### src/rtl/urna_tally_bcd_if.sv
// Bundle between the ballot tally publisher and the BCD stage.
// The master drives the request and tallies; the slave returns the BCD digits.
interface urna_tally_bcd_if #(
    parameter int BIN_W  = 8,
    parameter int DIGITS = 3
);
    logic                  start;
    logic [BIN_W-1:0]      tc1;
    logic [BIN_W-1:0]      tc2;
    logic [BIN_W-1:0]      tnull;
    logic [4*DIGITS-1:0]   c1_bcd;
    logic [4*DIGITS-1:0]   c2_bcd;
    logic [4*DIGITS-1:0]   null_bcd;
    logic                  busy;
    logic                  done;

    modport master (
        output start, tc1, tc2, tnull,
        input  c1_bcd, c2_bcd, null_bcd, busy, done
    );

    modport slave (
        input  start, tc1, tc2, tnull,
        output c1_bcd, c2_bcd, null_bcd, busy, done
    );
endinterface

### src/rtl/urna_tally_bcd.sv
// Time-multiplexed double-dabble converter for the three ballot tallies.
// Results of all channels are published together on a single edge.
module urna_tally_bcd #(
    parameter int BIN_W  = 8,
    parameter int DIGITS = 3
) (
    input logic clock,
    input logic reset_n,
    urna_tally_bcd_if.slave bus
);
    localparam int BW = 4 * DIGITS;
    localparam int SW = BW + BIN_W;
    localparam int CW = $clog2(BIN_W + 1);

    typedef enum logic [1:0] {
        IDLE,
        LOAD,
        SHIFT
    } state_t;

    state_t            state_q;
    logic [1:0]        ch_q;
    logic [CW-1:0]     cnt_q;
    logic [SW-1:0]     sh_q;
    logic [SW-1:0]     adj;
    logic [SW-1:0]     sh_d;
    logic [BIN_W-1:0]  snap_q  [3];
    logic [BW-1:0]     stage_q [3];
    logic [BW-1:0]     c1_q;
    logic [BW-1:0]     c2_q;
    logic [BW-1:0]     nul_q;
    logic              busy_q;
    logic              done_q;

    always_comb begin
        adj = sh_q;
        for (int d = 0; d < DIGITS; d++) begin
            if (sh_q[BIN_W+4*d +: 4] >= 4'd5) begin
                adj[BIN_W+4*d +: 4] = sh_q[BIN_W+4*d +: 4] + 4'd3;
            end
        end
        sh_d = {adj[SW-2:0], 1'b0};
    end

    // The publish step is folded into the last shift of channel 2.
    always_ff @(posedge clock or negedge reset_n) begin
        if (!reset_n) begin
            state_q <= IDLE;
            ch_q    <= 2'd0;
            cnt_q   <= '0;
            sh_q    <= '0;
            c1_q    <= '0;
            c2_q    <= '0;
            nul_q   <= '0;
            busy_q  <= 1'b0;
            done_q  <= 1'b0;
            for (int i = 0; i < 3; i++) begin
                snap_q[i]  <= '0;
                stage_q[i] <= '0;
            end
        end else begin
            unique case (state_q)
                IDLE: begin
                    done_q <= 1'b0;
                    if (bus.start) begin
                        snap_q[0] <= bus.tc1;
                        snap_q[1] <= bus.tc2;
                        snap_q[2] <= bus.tnull;
                        ch_q      <= 2'd0;
                        busy_q    <= 1'b1;
                        state_q   <= LOAD;
                    end
                end
                LOAD: begin
                    sh_q    <= {{BW{1'b0}}, snap_q[ch_q]};
                    cnt_q   <= CW'(BIN_W);
                    state_q <= SHIFT;
                end
                SHIFT: begin
                    sh_q  <= sh_d;
                    cnt_q <= cnt_q - CW'(1);
                    if (cnt_q == CW'(1)) begin
                        stage_q[ch_q] <= sh_d[SW-1 -: BW];
                        if (ch_q != 2'd2) begin
                            ch_q    <= ch_q + 2'd1;
                            state_q <= LOAD;
                        end else begin
                            c1_q    <= stage_q[0];
                            c2_q    <= stage_q[1];
                            nul_q   <= sh_d[SW-1 -: BW];
                            done_q  <= 1'b1;
                            busy_q  <= 1'b0;
                            state_q <= IDLE;
                        end
                    end
                end
                default: state_q <= IDLE;
            endcase
        end
    end

    assign bus.c1_bcd   = c1_q;
    assign bus.c2_bcd   = c2_q;
    assign bus.null_bcd = nul_q;
    assign bus.busy     = busy_q;
    assign bus.done     = done_q;
endmodule

### src/flat_wrapper.sv
// flat-port wrapper written by rule: the top's interface ports become plain ports
module urna_tally_bcd_flat 
#(
    parameter int BIN_W  = 8,
    parameter int DIGITS = 3
)
  (clock, reset_n, bus_start, bus_tc1, bus_tc2, bus_tnull, bus_c1_bcd, bus_c2_bcd, bus_null_bcd, bus_busy, bus_done);
  urna_tally_bcd_if #(.BIN_W(BIN_W), .DIGITS(DIGITS)) bus_i ();
  input logic clock;
  input logic reset_n;
  input wire logic [$bits(bus_i.start)-1:0] bus_start;
  input wire logic [$bits(bus_i.tc1)-1:0] bus_tc1;
  input wire logic [$bits(bus_i.tc2)-1:0] bus_tc2;
  input wire logic [$bits(bus_i.tnull)-1:0] bus_tnull;
  output wire logic [$bits(bus_i.c1_bcd)-1:0] bus_c1_bcd;
  output wire logic [$bits(bus_i.c2_bcd)-1:0] bus_c2_bcd;
  output wire logic [$bits(bus_i.null_bcd)-1:0] bus_null_bcd;
  output wire logic [$bits(bus_i.busy)-1:0] bus_busy;
  output wire logic [$bits(bus_i.done)-1:0] bus_done;
  assign bus_i.start = bus_start;
  assign bus_i.tc1 = bus_tc1;
  assign bus_i.tc2 = bus_tc2;
  assign bus_i.tnull = bus_tnull;
  assign bus_c1_bcd = bus_i.c1_bcd;
  assign bus_c2_bcd = bus_i.c2_bcd;
  assign bus_null_bcd = bus_i.null_bcd;
  assign bus_busy = bus_i.busy;
  assign bus_done = bus_i.done;
  urna_tally_bcd #(.BIN_W(BIN_W), .DIGITS(DIGITS)) u_core (.clock(clock), .reset_n(reset_n), .bus(bus_i));
endmodule
### config.mk
export PLATFORM = ihp-sg13g2
export DESIGN_NAME = urna_tally_bcd_flat
export DESIGN_NICKNAME = d
export VERILOG_FILES = /design/src/rtl/urna_tally_bcd_if.sv /design/src/rtl/urna_tally_bcd.sv /design/src/flat_wrapper.sv
export SDC_FILE = /design/constraint.sdc
export NUM_CORES = 1
export LEC_CHECK = 0
export BUFFER_PORTS_ARGS = -buffer_cell sg13g2_buf_2
export CAP_MARGIN = 5
export CORE_MARGIN = 25
export CORE_UTILIZATION = 40
export CTS_BUF_LIST = sg13g2_buf_16
export CTS_CLUSTER_DIAMETER = 50
export CTS_CLUSTER_SIZE = 4
export DETAILED_ROUTE_END_ITERATION = 7
export PLACE_DENSITY = 0.7
export SETUP_SLACK_MARGIN = 0.5
export SLEW_MARGIN = 0
export SYNTH_ARGS = -nofsm -noshare
export SYNTH_HDL_FRONTEND = slang
export SYNTH_SLANG_ARGS = --single-unit
export TNS_END_PERCENT = 5
### constraint.sdc
create_clock -name clock -period 1.2 [get_ports clock]
set_input_delay 0.12 -clock clock [delete_from_list [all_inputs] [get_ports clock]]
set_output_delay 0.12 -clock clock [all_outputs]
set_load 0.02 [all_outputs]
-- After elaboration in Yosys (flattened, before gate mapping)
Index checks and enable logic that the tools add are counted.
- output and inout port bits: 38
- input bits: 27
- bits in registers: 126
- bitwise operators: 2
- magnitude comparators: 5
- equality and inequality tests: 8
- multiplexer cells: 26
- $add $sub $neg: 5
- reductions and logical operators: 11
- operators with widths (operator ; count):
    case mux 20 bit (2 select lines) ; 1
    bitwise mux 36 bit ; 1
    demux 12 bit (select 2 bit) ; 1
    binary-select mux 8 bit (select 2 bit) ; 1
    2-to-1 mux 8 bit ; 2
    >= comparator 4 x 3 -> 1 bit, second input constant ; 3
    2-to-1 mux 12 bit ; 1
    2-to-1 mux 2 bit ; 5
    adder 4 x 2 -> 4 bit, second input constant ; 2
    2-to-1 mux 4 bit ; 2
    case mux 4 bit (2 select lines) ; 1
    AND reduction 4 bit ; 2
    2-to-1 mux 1 bit ; 6
    != test 2 bit, second input constant ; 3
    case mux 2 bit (3 select lines) ; 1
    AND reduction 2 bit ; 3
    AND reduction 3 bit ; 2
    equality test 4 x 1 -> 1 bit, second input constant ; 1
    != test 2 x 1 -> 1 bit, second input constant ; 2
    case mux 1 bit (2 select lines) ; 2
    case mux 2 bit (2 select lines) ; 1
    nonzero test 2 bit ; 2
    subtractor 4 x 1 -> 4 bit, second input constant ; 1
    adder 3 x 2 -> 3 bit, second input constant ; 1
    10 further kinds ; 10

-- Depth between registers and ports, before layout
Gate-level depths: netlist (run 1).
- word-level depth: 6
- mapped depth: 7
- depth with buffers taken out: 4

-- Worst setup path after synthesis (run 1)
Ideal clock, no wire load.
- path kind: reg2reg
- start: register u_core.cnt_q[1]
- end: register u_core.nul_q[4], in the netlist u_core.bus.null_bcd[4]
- required time: 1.078 ns
- arrival: 0.969 ns
- clock period less this slack: 1.091 ns
- cell stages (with the launch flop): 7
- path buffers: 2
- setup time: 0.122 ns
- path slack: 0.109 ns
- cell sequence: dfrbpq_1 nand2b_2 nor4_2 and3_1 buf_8 buf_16 mux2_1
- word-level cells in the longest chain between the ends: 2
- RTL lines (item ; line ; RTL):
    start, declared ; urna_tally_bcd.sv:23 ; logic [CW-1:0] cnt_q;
    start signal, assigned ; urna_tally_bcd.sv:76 ; cnt_q <= CW'(BIN_W);
    start signal, assigned ; urna_tally_bcd.sv:81 ; cnt_q <= cnt_q - CW'(1);
    equality test 4 x 1 -> 1 bit ; urna_tally_bcd.sv:82 ; if (cnt_q == CW'(1)) begin
    AND reduction 3 bit (no source line) ; -- ;
    end signal, assigned ; urna_tally_bcd.sv:90 ; nul_q <= sh_d[SW-1 -: BW];
    end, declared ; urna_tally_bcd.sv:31 ; logic [BW-1:0] nul_q;
Every way passes these cells.
A chain may end at the register's enable or synchronous reset.

-- Worst setup path in the final report (run 1)
- start: register u_core.cnt_q[1]
- end: register u_core.c2_q[4], in the netlist u_core.bus.c2_bcd[4]
- word-level cells in the longest chain between the ends: 2
- RTL lines (item ; line ; RTL):
    equality test 4 x 1 -> 1 bit ; urna_tally_bcd.sv:82 ;
    AND reduction 3 bit (no source line) ; -- ;
    end signal, assigned ; urna_tally_bcd.sv:89 ; c2_q <= stage_q[1];
    end, declared ; urna_tally_bcd.sv:30 ; logic [BW-1:0] c2_q;
Every way passes these cells.

==> flow_summary.json, run 1 <==
{
  "outcome": "complete, but fails checks",
  "violations": "max-fanout violations",
  "vias": 3485,
  "drt_iter0_markers": 141,
  "ioPinCount": 65,
  "seq_area_frac_synth_pct": 60.0,
  "cp-end-kind": "register",
  "setup_tns_ps": 0,
  "drtAntennaViolNets": 0,
  "initial_core_util_pct": 41.6,
  "synthCells": 404,
  "path_buf_inv": 2,
  "io_buffers": 64,
  "clock_sinks": 114,
  "drive_above_1_share_pct": 29.0,
  "crit_type": "reg -> reg",
  "synth_top_flop_cell": "dfrbpq_1",
  "synth_area_leaders": "dfrbpq_1 60%, mux2_1 18%, o21ai_1 3.1%",
  "clk_latency_ps": 280,
  "critical_path.cell_chain": "nand2b_2, nor4_2, and3_2, buf_8, buf_8, mux2_2",
  "viasPerCell": 6.05,
  "dr_wl_metal4_um": 281,
  "syn_area_per_cell_um2": 23.0,
  "maxCapViolCount": 0,
  "max-clock-path-buffers": 3,
  "hpwl_um": 11700,
  "peakVddDrop_v": 0.0119,
  "yosys-top-cells-count": "114 x dfrbpq_1, 92 x mux2_1, 32 x o21ai_1",
  "cts_tree": "done",
  "grt_pass1_vias": 3805,
  "yosysMostFrequentCell": "dfrbpq_1",
  "post-place-cells": 505,
  "syn_area_um2": 9300,
  "clkTransAtPathRegs_ps": 20,
  "mappedNetlistNets": 431,
  "slew_headroom_pct": 90.1,
  "startpoint_type": "register",
  "hold_ws_ps": 37.0,
  "place_worst_setup_slack_ps": 43.7,
  "die_y_um": 203,
  "fp.dieW_um": 203,
  "setup_viol": 0,
  "power.static_leakage_uw": 0.748,
  "crit_family": "simple AND/OR/NAND/NOR gates",
  "drt-metal2-wl_um": 9250,
  "grt_max_degree": 17,
  "drcViolationCount": 0,
  "cp_slowest_stage_delay_ps": 210,
  "cts-htree-levels": 5,
  "antennaDiodeCount": 0,
  "cts_root_buf": "buf_16",
  "drv_fanout": 1,
  "num-fill-cells": 1059,
  "routedWlPerCell_um": 29.4,
  "yosysWarnings": 1,
  "synth_top_area_share_pct": 60.0,
  "fin_util_pct": 56.6,
  "cp_data_required_time_ps": 1360,
  "cts_hold_buf": 0,
  "num_rows": 39,
  "rsz0062_at_grt": "true",
  "grt_pass1_wl_um": 26500,
  "path_max_fanout": 7,
  "min_path_type": "in -> reg",
  "grt_use_total_pct": 5.55,
  "route.metal3.wl_um": 7370,
  "fin_crit_ps": 1150,
  "gp_congestion": 0.507,
  "finalHoldViolCount": 0,
  "timing.fmax_mhz": 872,
  "setup_slack_ps": 53.7,
  "power_density_nw_per_um2": 1380,
  "final.setup_skew_ps": 9.77,
  "cts_inserted_buffers": 49,
  "maxSlewViolCount": 0,
  "antenna_found_initial": 0,
  "area_delta_synth_final_pct": 36.0,
  "yosys.area.top_type": "dfrbpq_1",
  "tightest_slew_ps": 249,
  "ys_seq_elements": 114,
  "taps": 0,
  "layout.cells.non_filler": 576,
  "worstPathArrival_ps": 1310,
  "drt_pass1_iterations": 4,
  "gr-total-overflow": 0,
  "yosysUniqueCellTypes": 29,
  "post-route-period-util_pct": 95.5,
  "top_layer_used": "Metal5",
  "nNetsFinal": 591,
  "core_area_um2": 22400,
  "cp_slowest_cell": "and3_2",
  "die-area_um2": 41000,
  "detail_route.wirelength_um": 16900,
  "path_common_cell": "buf_8"
}
==> per-stage QoR <==
step | power [µW] | area [µm²]
floorplan | 8830 | 9310
global placement | 9440 | 10100
detailed placement | 9550 | 10100
CTS | 17600 | 12600
global route | 18200 | 12700
finish | 17500 | 12700
==> path summary, 6_finish.rpt <==
kind	from	endpoint	slack, ps	cells after the start
max in group asynchronous	reset_n	u_core.sh_q[5]	600	3
max reg2reg	u_core.cnt_q[1]	u_core.bus.c2_bcd[4]	50	6
min	bus_tc2[2]	u_core.snap_q[10]	40	2
min in group asynchronous	reset_n	u_core.stage_q[33]	70	1
max	u_core.cnt_q[1]	u_core.bus.c2_bcd[4]	50	6
min reg2reg	u_core.bus.busy	u_core.bus.busy	280	2
==> cells by family (layout without fill, tap and decap cells) <==
group           after synthesis  after routing  synth area share (%)
buf+inv                      34            206                  4.86
flops                       114            114                  60.0
simple gates                 94             94                  8.74
xor+xnor                      3              3                 0.468
compound gates               60             60                  6.47
mux                          99             99                  19.4
==> metal layers <==
layer	vias up	global-route usage, %
Metal5	-	0
Metal2	1570	14.0
Metal3	50	8.72
Metal4	2	0
Metal1	1863	-
==> where the power goes <==
part	total, µW	switching (µW)	internal, µW
registers	7030	443	6580
clock network	7840	1900	5940
logic	2650	1300	1360
==> final cells by class <==
type	instances	area, µm²	share of cell area (%)
flip-flops and latches	114	5590	44.2
inverters	6	36.3	0.287
clock inverters	14	76.2	0.602
clock buffers	49	2220	17.6
repair buffers	137	1450	11.5
multi-input cells	256	3280	25.9
==> cell usage in the layout, fill, tap and decap left out, types with 2 or more instances in the layout <==
cell and count:
buf_2 76, nand3_1 12, xnor2_1 3, buf_4 7, a221oi_1 5, o21ai_1 32, inv_1 18, buf_16 50
mux2_2 7, mux2_1 92, buf_8 14, buf_1 39, a21oi_1 12, nand2b_1 11, and3_2 2, inv_2 2
a21o_1 6, nor2b_1 5, dfrbpq_2 3, nor2_1 23, or2_1 3, nor3_1 8, dfrbpq_1 111, nand2_1 19
and2_1 2, a22oi_1 5
==> registers in the layout (all words and copies together) (netlist names), 2 cells and up <==
signal	count
u_core.state_q	2
u_core.cnt_q	4
u_core.bus.c2_bcd	12
u_core.ch_q	2
u_core.bus.null_bcd	12
u_core.bus.c1_bcd	12
u_core.sh_q	20
u_core.snap_q	24
u_core.stage_q	24
==> what timing repair did <==
item	in CTS	in global routing
pin swaps	3	2
setup endpoints to repair	146	152
gates cloned	0	0
setup buffers	6	2
gates resized for setup	28	8
(Power assumes the default switching activity.)
==> inputs of run 2 (changes only) <==
REMOVE_ABC_BUFFERS = 1   (was unset)
==> flow_summary.json, run 2 (synthesized netlist as in run 1, its figures left out) <==
{
  "cp_slowest_stage_delay_ps": 170,
  "cts_tree": "done",
  "peakVddDrop_v": 0.0243,
  "maxCapViolCount": 0,
  "drcViolationCount": 0,
  "path_max_fanout": 7,
  "num_rows": 39,
  "startpoint_type": "register",
  "num-fill-cells": 1082,
  "tightest_slew_ps": 279,
  "grt_use_total_pct": 5.54,
  "gr-total-overflow": 0,
  "holdPathStages": 2,
  "viasPerCell": 6.05,
  "drt_pass1_iterations": 4,
  "antenna_found_initial": 0,
  "violations": "max-fanout violations",
  "power_density_nw_per_um2": 1380,
  "finalHoldViolCount": 0,
  "rr_worst_depth": 7,
  "post-route-period-util_pct": 98.2,
  "cts-htree-levels": 5,
  "taps": 0,
  "critical_path.cell_chain": "nand2b_2, nor4_2, buf_2, and3_1, buf_8, buf_8, mux2_2",
  "cp_data_required_time_ps": 1360,
  "drive_above_1_share_pct": 29.2,
  "min_path_type": "in -> reg",
  "cp_slowest_cell": "dfrbpq_1",
  "hold_ws_ps": 36.1,
  "final_cell_mix": "110 x dfrbpq_1, 92 x mux2_1, 77 x buf_2",
  "power.static_leakage_uw": 0.739,
  "worstPathArrival_ps": 1340,
  "drt_iter0_markers": 177,
  "drv_fanout": 1,
  "area_delta_synth_final_pct": 37.0,
  "routedWlPerCell_um": 29.1,
  "cts_inserted_buffers": 49,
  "die_y_um": 203,
  "ioPinCount": 65,
  "clk_latency_ps": 280,
  "core_area_um2": 22400,
  "final.setup_skew_ps": 7.01,
  "grt_pass1_wl_um": 26700,
  "cp-end-kind": "register",
  "fin_util_pct": 57.0,
  "initial_core_util_pct": 41.6,
  "rr_startpoint": "u_core.cnt_q[1]",
  "clock_sinks": 114,
  "final_area_um2": 12700,
  "layout_commonest_cell": "dfrbpq_1",
  "maxSlewViolCount": 0,
  "slew_headroom_pct": 88.9,
  "drtAntennaViolNets": 0,
  "detail_route.wirelength_um": 17000,
  "die-area_um2": 41000,
  "gp_congestion": 0.526,
  "path_common_cell": "buf_8",
  "cts_root_buf": "buf_16",
  "max-clock-path-buffers": 3,
  "dpl-instance-area_um2": 10000,
  "vias": 3526,
  "clkTransAtPathRegs_ps": 20,
  "setup_viol": 0,
  "hold_end": "u_core.snap_q[12]",
  "fin_crit_ps": 1180,
  "r2r-end": "u_core.bus.c2_bcd[4]",
  "io_buffers": 64,
  "hp-start": "bus_tc2[4]",
  "reg_top3": "u_core.snap_q x24, u_core.stage_q x24, u_core.sh_q x20",
  "nNetsFinal": 598,
  "r2r_slack_ps": 20,
  "timing.fmax_mhz": 849,
  "grt_max_degree": 17,
  "cts_hold_buf": 0,
  "finalPower_uw": 17600,
  "antennaDiodeCount": 0,
  "crit_type": "reg -> reg",
  "hpwl_um": 11800,
  "outcome": "complete, but fails checks",
  "rsz0062_at_grt": "true",
  "fp.dieW_um": 203,
  "grt_pass1_vias": 3815
}
run 2: cell count changes in the layout (fill, tap and decap cells not counted), sizes merged:
cell | before | now
buf | 186 | 193
run 2: power by group:
group	internal, µW	switching, µW	total [µW]
Combinational	1410	1260	2670
Sequential	6590	479	7070
Clock	5940	1880	7820
Total	13900	3620	17600
run 2: worst max-delay path by stage:
stage	from	end	slack [ps]	cells past startpoint
2_1_floorplan	u_core.state_q[1]	u_core.snap_q[0]	-610	3
6_report	u_core.cnt_q[1]	u_core.bus.c2_bcd[4]	20	7
3_3_place_gp	u_core.state_q[0]	u_core.snap_q[6]	20	5
5_1_grt	u_core.cnt_q[1]	u_core.bus.c2_bcd[3]	-20	7
3_5_place_dp	u_core.state_q[0]	u_core.snap_q[3]	-7	5
4_1_cts	u_core.cnt_q[1]	u_core.bus.c2_bcd[4]	30	6
run 2: final cells by class:
class / instances / area (µm²) / area share (%)
clock buffers: 49 / 2220 / 17.4
clock inverters: 14 / 76.2 / 0.598
multi-input cells: 256 / 3280 / 25.7
repair buffers: 144 / 1530 / 12.0
flip-flops and latches: 114 / 5590 / 43.9
inverters: 6 / 39.9 / 0.313
run 2: critical path: cells and delay by family, from the launching register on:
family | cells | cell delay [ps]
buffers and inverters | 3 | 330
DFF | 1 | 170
and+or+nand+nor | 3 | 390
muxes | 1 | 170
run 2: stage by stage:
stage | TNS, ps | instances | worst slack, ps
3_3_place_gp | 0 | 506 | 17.2
3_5_place_dp | -6.89 | 506 | -6.89
6_report | 0 | 583 | 21.6
4_1_cts | 0 | 579 | 29.0
5_1_grt | -74.6 | 583 | -15.3
2_1_floorplan | -33810 | 376 | -615
run 2: timing repair:
item,4_1_cts,5_1_grt
setup buffers,10,4
pin swaps,4,8
setup endpoints to repair,151,152
gates cloned,0,0
gates resized for setup,23,33
run 2: routing by layer:
metal,share of wire (%),vias up,GRT usage (%),wire length [µm]
Metal5,0,-,0,0
Metal4,2.1,0,0.264,358
Metal1,-,1876,-,-
Metal2,55,1602,13.8,9320
Metal3,43,48,8.68,7300
==> inputs of run 3 (changes only) <==
RECOVER_POWER = 100   (was unset)
==> flow_summary.json, run 3 (synthesized netlist as in run 1, its figures left out) <==
{
  "outcome": "complete, but fails checks",
  "violations": "max-fanout violations",
  "reg_top3": "u_core.snap_q x24, u_core.stage_q x24, u_core.sh_q x20",
  "dpl-instance-area_um2": 10000,
  "power_density_nw_per_um2": 1390,
  "fin_util_pct": 56.6,
  "final_cell_mix": "110 x dfrbpq_1, 92 x mux2_1, 88 x buf_1",
  "worstPathArrival_ps": 1340,
  "crit_type": "reg -> reg",
  "drt-metal2-wl_um": 9190,
  "clock_sinks": 114,
  "drv_fanout": 1,
  "rsz0062_at_grt": "true",
  "power.share.sequential_pct": 40.3,
  "final.setup_skew_ps": 6.51,
  "io_buffers": 64,
  "power.static_leakage_uw": 0.740,
  "power_frac_clock_pct": 44.6,
  "layout.cells.non_filler": 583,
  "routedWlPerCell_um": 28.9,
  "peakVddDrop_v": 0.0242,
  "die-area_um2": 41000,
  "grt_pass1_wl_um": 26700,
  "num_rows": 39,
  "cts_root_buf": "buf_16",
  "cts_inserted_buffers": 49,
  "startpoint_type": "register",
  "drt_pass1_iterations": 4,
  "clk_latency_ps": 280,
  "maxCapViolCount": 0,
  "drt_iter0_markers": 161,
  "min_path_type": "in -> reg",
  "final_area_um2": 12700,
  "post-place-cells": 506,
  "nNetsFinal": 598,
  "viasPerCell": 6.01,
  "grt_max_degree": 17,
  "drcViolationCount": 0,
  "cts-htree-levels": 5,
  "grt_pass1_vias": 3815,
  "core_area_um2": 22400,
  "place_worst_setup_slack_ps": -6.89,
  "antenna_found_initial": 0,
  "ioPinCount": 65,
  "drive_above_1_share_pct": 21.6,
  "power.net_switching_uw": 3610,
  "cts_tree": "done",
  "antennaDiodeCount": 0,
  "path_max_fanout": 7,
  "gp_congestion": 0.526,
  "max-clock-path-buffers": 3,
  "fp.dieW_um": 203,
  "p_comb_share_pct": 15.1,
  "finalHoldViolCount": 0,
  "num-fill-cells": 1095,
  "setup_viol": 0,
  "multiInputGateArea_um2": 3280,
  "cts_hold_buf": 0,
  "maxSlewViolCount": 0,
  "area_delta_synth_final_pct": 36.0,
  "timing.fmax_mhz": 845,
  "layout_commonest_cell": "dfrbpq_1",
  "netSwitchingFraction_pct": 20.6,
  "intPower_uw": 13900,
  "cp-end-kind": "register",
  "fin_crit_ps": 1180,
  "route.metal3.wl_um": 7230,
  "post-route-period-util_pct": 98.6,
  "taps": 0,
  "vias": 3501,
  "die_y_um": 203,
  "seqCellArea_um2": 5590,
  "hpwl_um": 11800,
  "drtAntennaViolNets": 0,
  "gr-total-overflow": 0,
  "dr_wl_metal4_um": 434,
  "clkTransAtPathRegs_ps": 20,
  "setup_slack_ps": 16.7,
  "detail_route.wirelength_um": 16900,
  "grt_use_total_pct": 5.54,
  "finalPower_uw": 17500,
  "tightest_slew_ps": 292,
  "cp_data_required_time_ps": 1360,
  "slew_headroom_pct": 88.4,
  "initial_core_util_pct": 41.6
}
## run 3: cell types whose count changed in the layout (fill, tap and decap cells not counted)
cell,change
buf_1,+44
buf_2,-43
buf_4,-1
## run 3: critical path, stage by stage, from the launching register on
cell and delay (ps):
dfrbpq_1 170, nand2b_2 110, nor4_2 140, buf_2 130, and3_1 140, buf_8 110
buf_8 90, mux2_2 170
## run 3: final cells by class
| cell class | count | area share (%) |
|---|---|---|
| Sequential cell | 114 | 44.2 |
| Multi-Input combinational cell | 256 | 25.9 |
| Clock buffer | 49 | 17.6 |
| Timing Repair Buffer | 144 | 11.4 |
| Clock inverter | 14 | 0.602 |
| Inverter | 6 | 0.315 |
## run 3: path summary, 6_finish.rpt
check	to	from	depth (start not counted)	slack, ps
worst max-delay path	u_core.bus.c2_bcd[4]	u_core.cnt_q[1]	7	20
worst min-delay path	u_core.snap_q[12]	bus_tc2[4]	2	40
worst max register to register	u_core.bus.c2_bcd[4]	u_core.cnt_q[1]	7	20
worst min register to register	u_core.bus.busy	u_core.bus.busy	2	290
max in group asynchronous	u_core.stage_q[22]	reset_n	3	520
min in group asynchronous	u_core.snap_q[3]	reset_n	2	300
## run 3: per-stage QoR
stage	hold slack, ps	setup TNS (ps)
3_5_place_dp	287	-6.89
5_1_grt	16.6	-74.6
2_1_floorplan	217	-33810
3_3_place_gp	283	0
6_report	36.4	0
4_1_cts	17.9	0
## run 3: power by group through the flow
stage / sequential [µW] / combinational [µW] / clock, µW
finish: 7060 / 2650 / 7820
global route: 7170 / 2950 / 8080
CTS: 7060 / 2530 / 7870
detailed placement: 7080 / 2410 / 0
global placement: 7030 / 2340 / 0
floorplan: 7030 / 1650 / 0
## run 3: per-layer routing
metal | global-route usage (%) | share of wire (%)
Metal5 | 0 | 0
Metal2 | 13.8 | 55
Metal4 | 0.264 | 2.6
Metal3 | 8.68 | 43
## run 3: what timing repair did
item,in CTS,in global routing
setup buffers,10,4
endpoints found under the setup margin,151,152
pin swaps,4,8
hold endpoints to repair,0,0
gates resized for setup,23,33
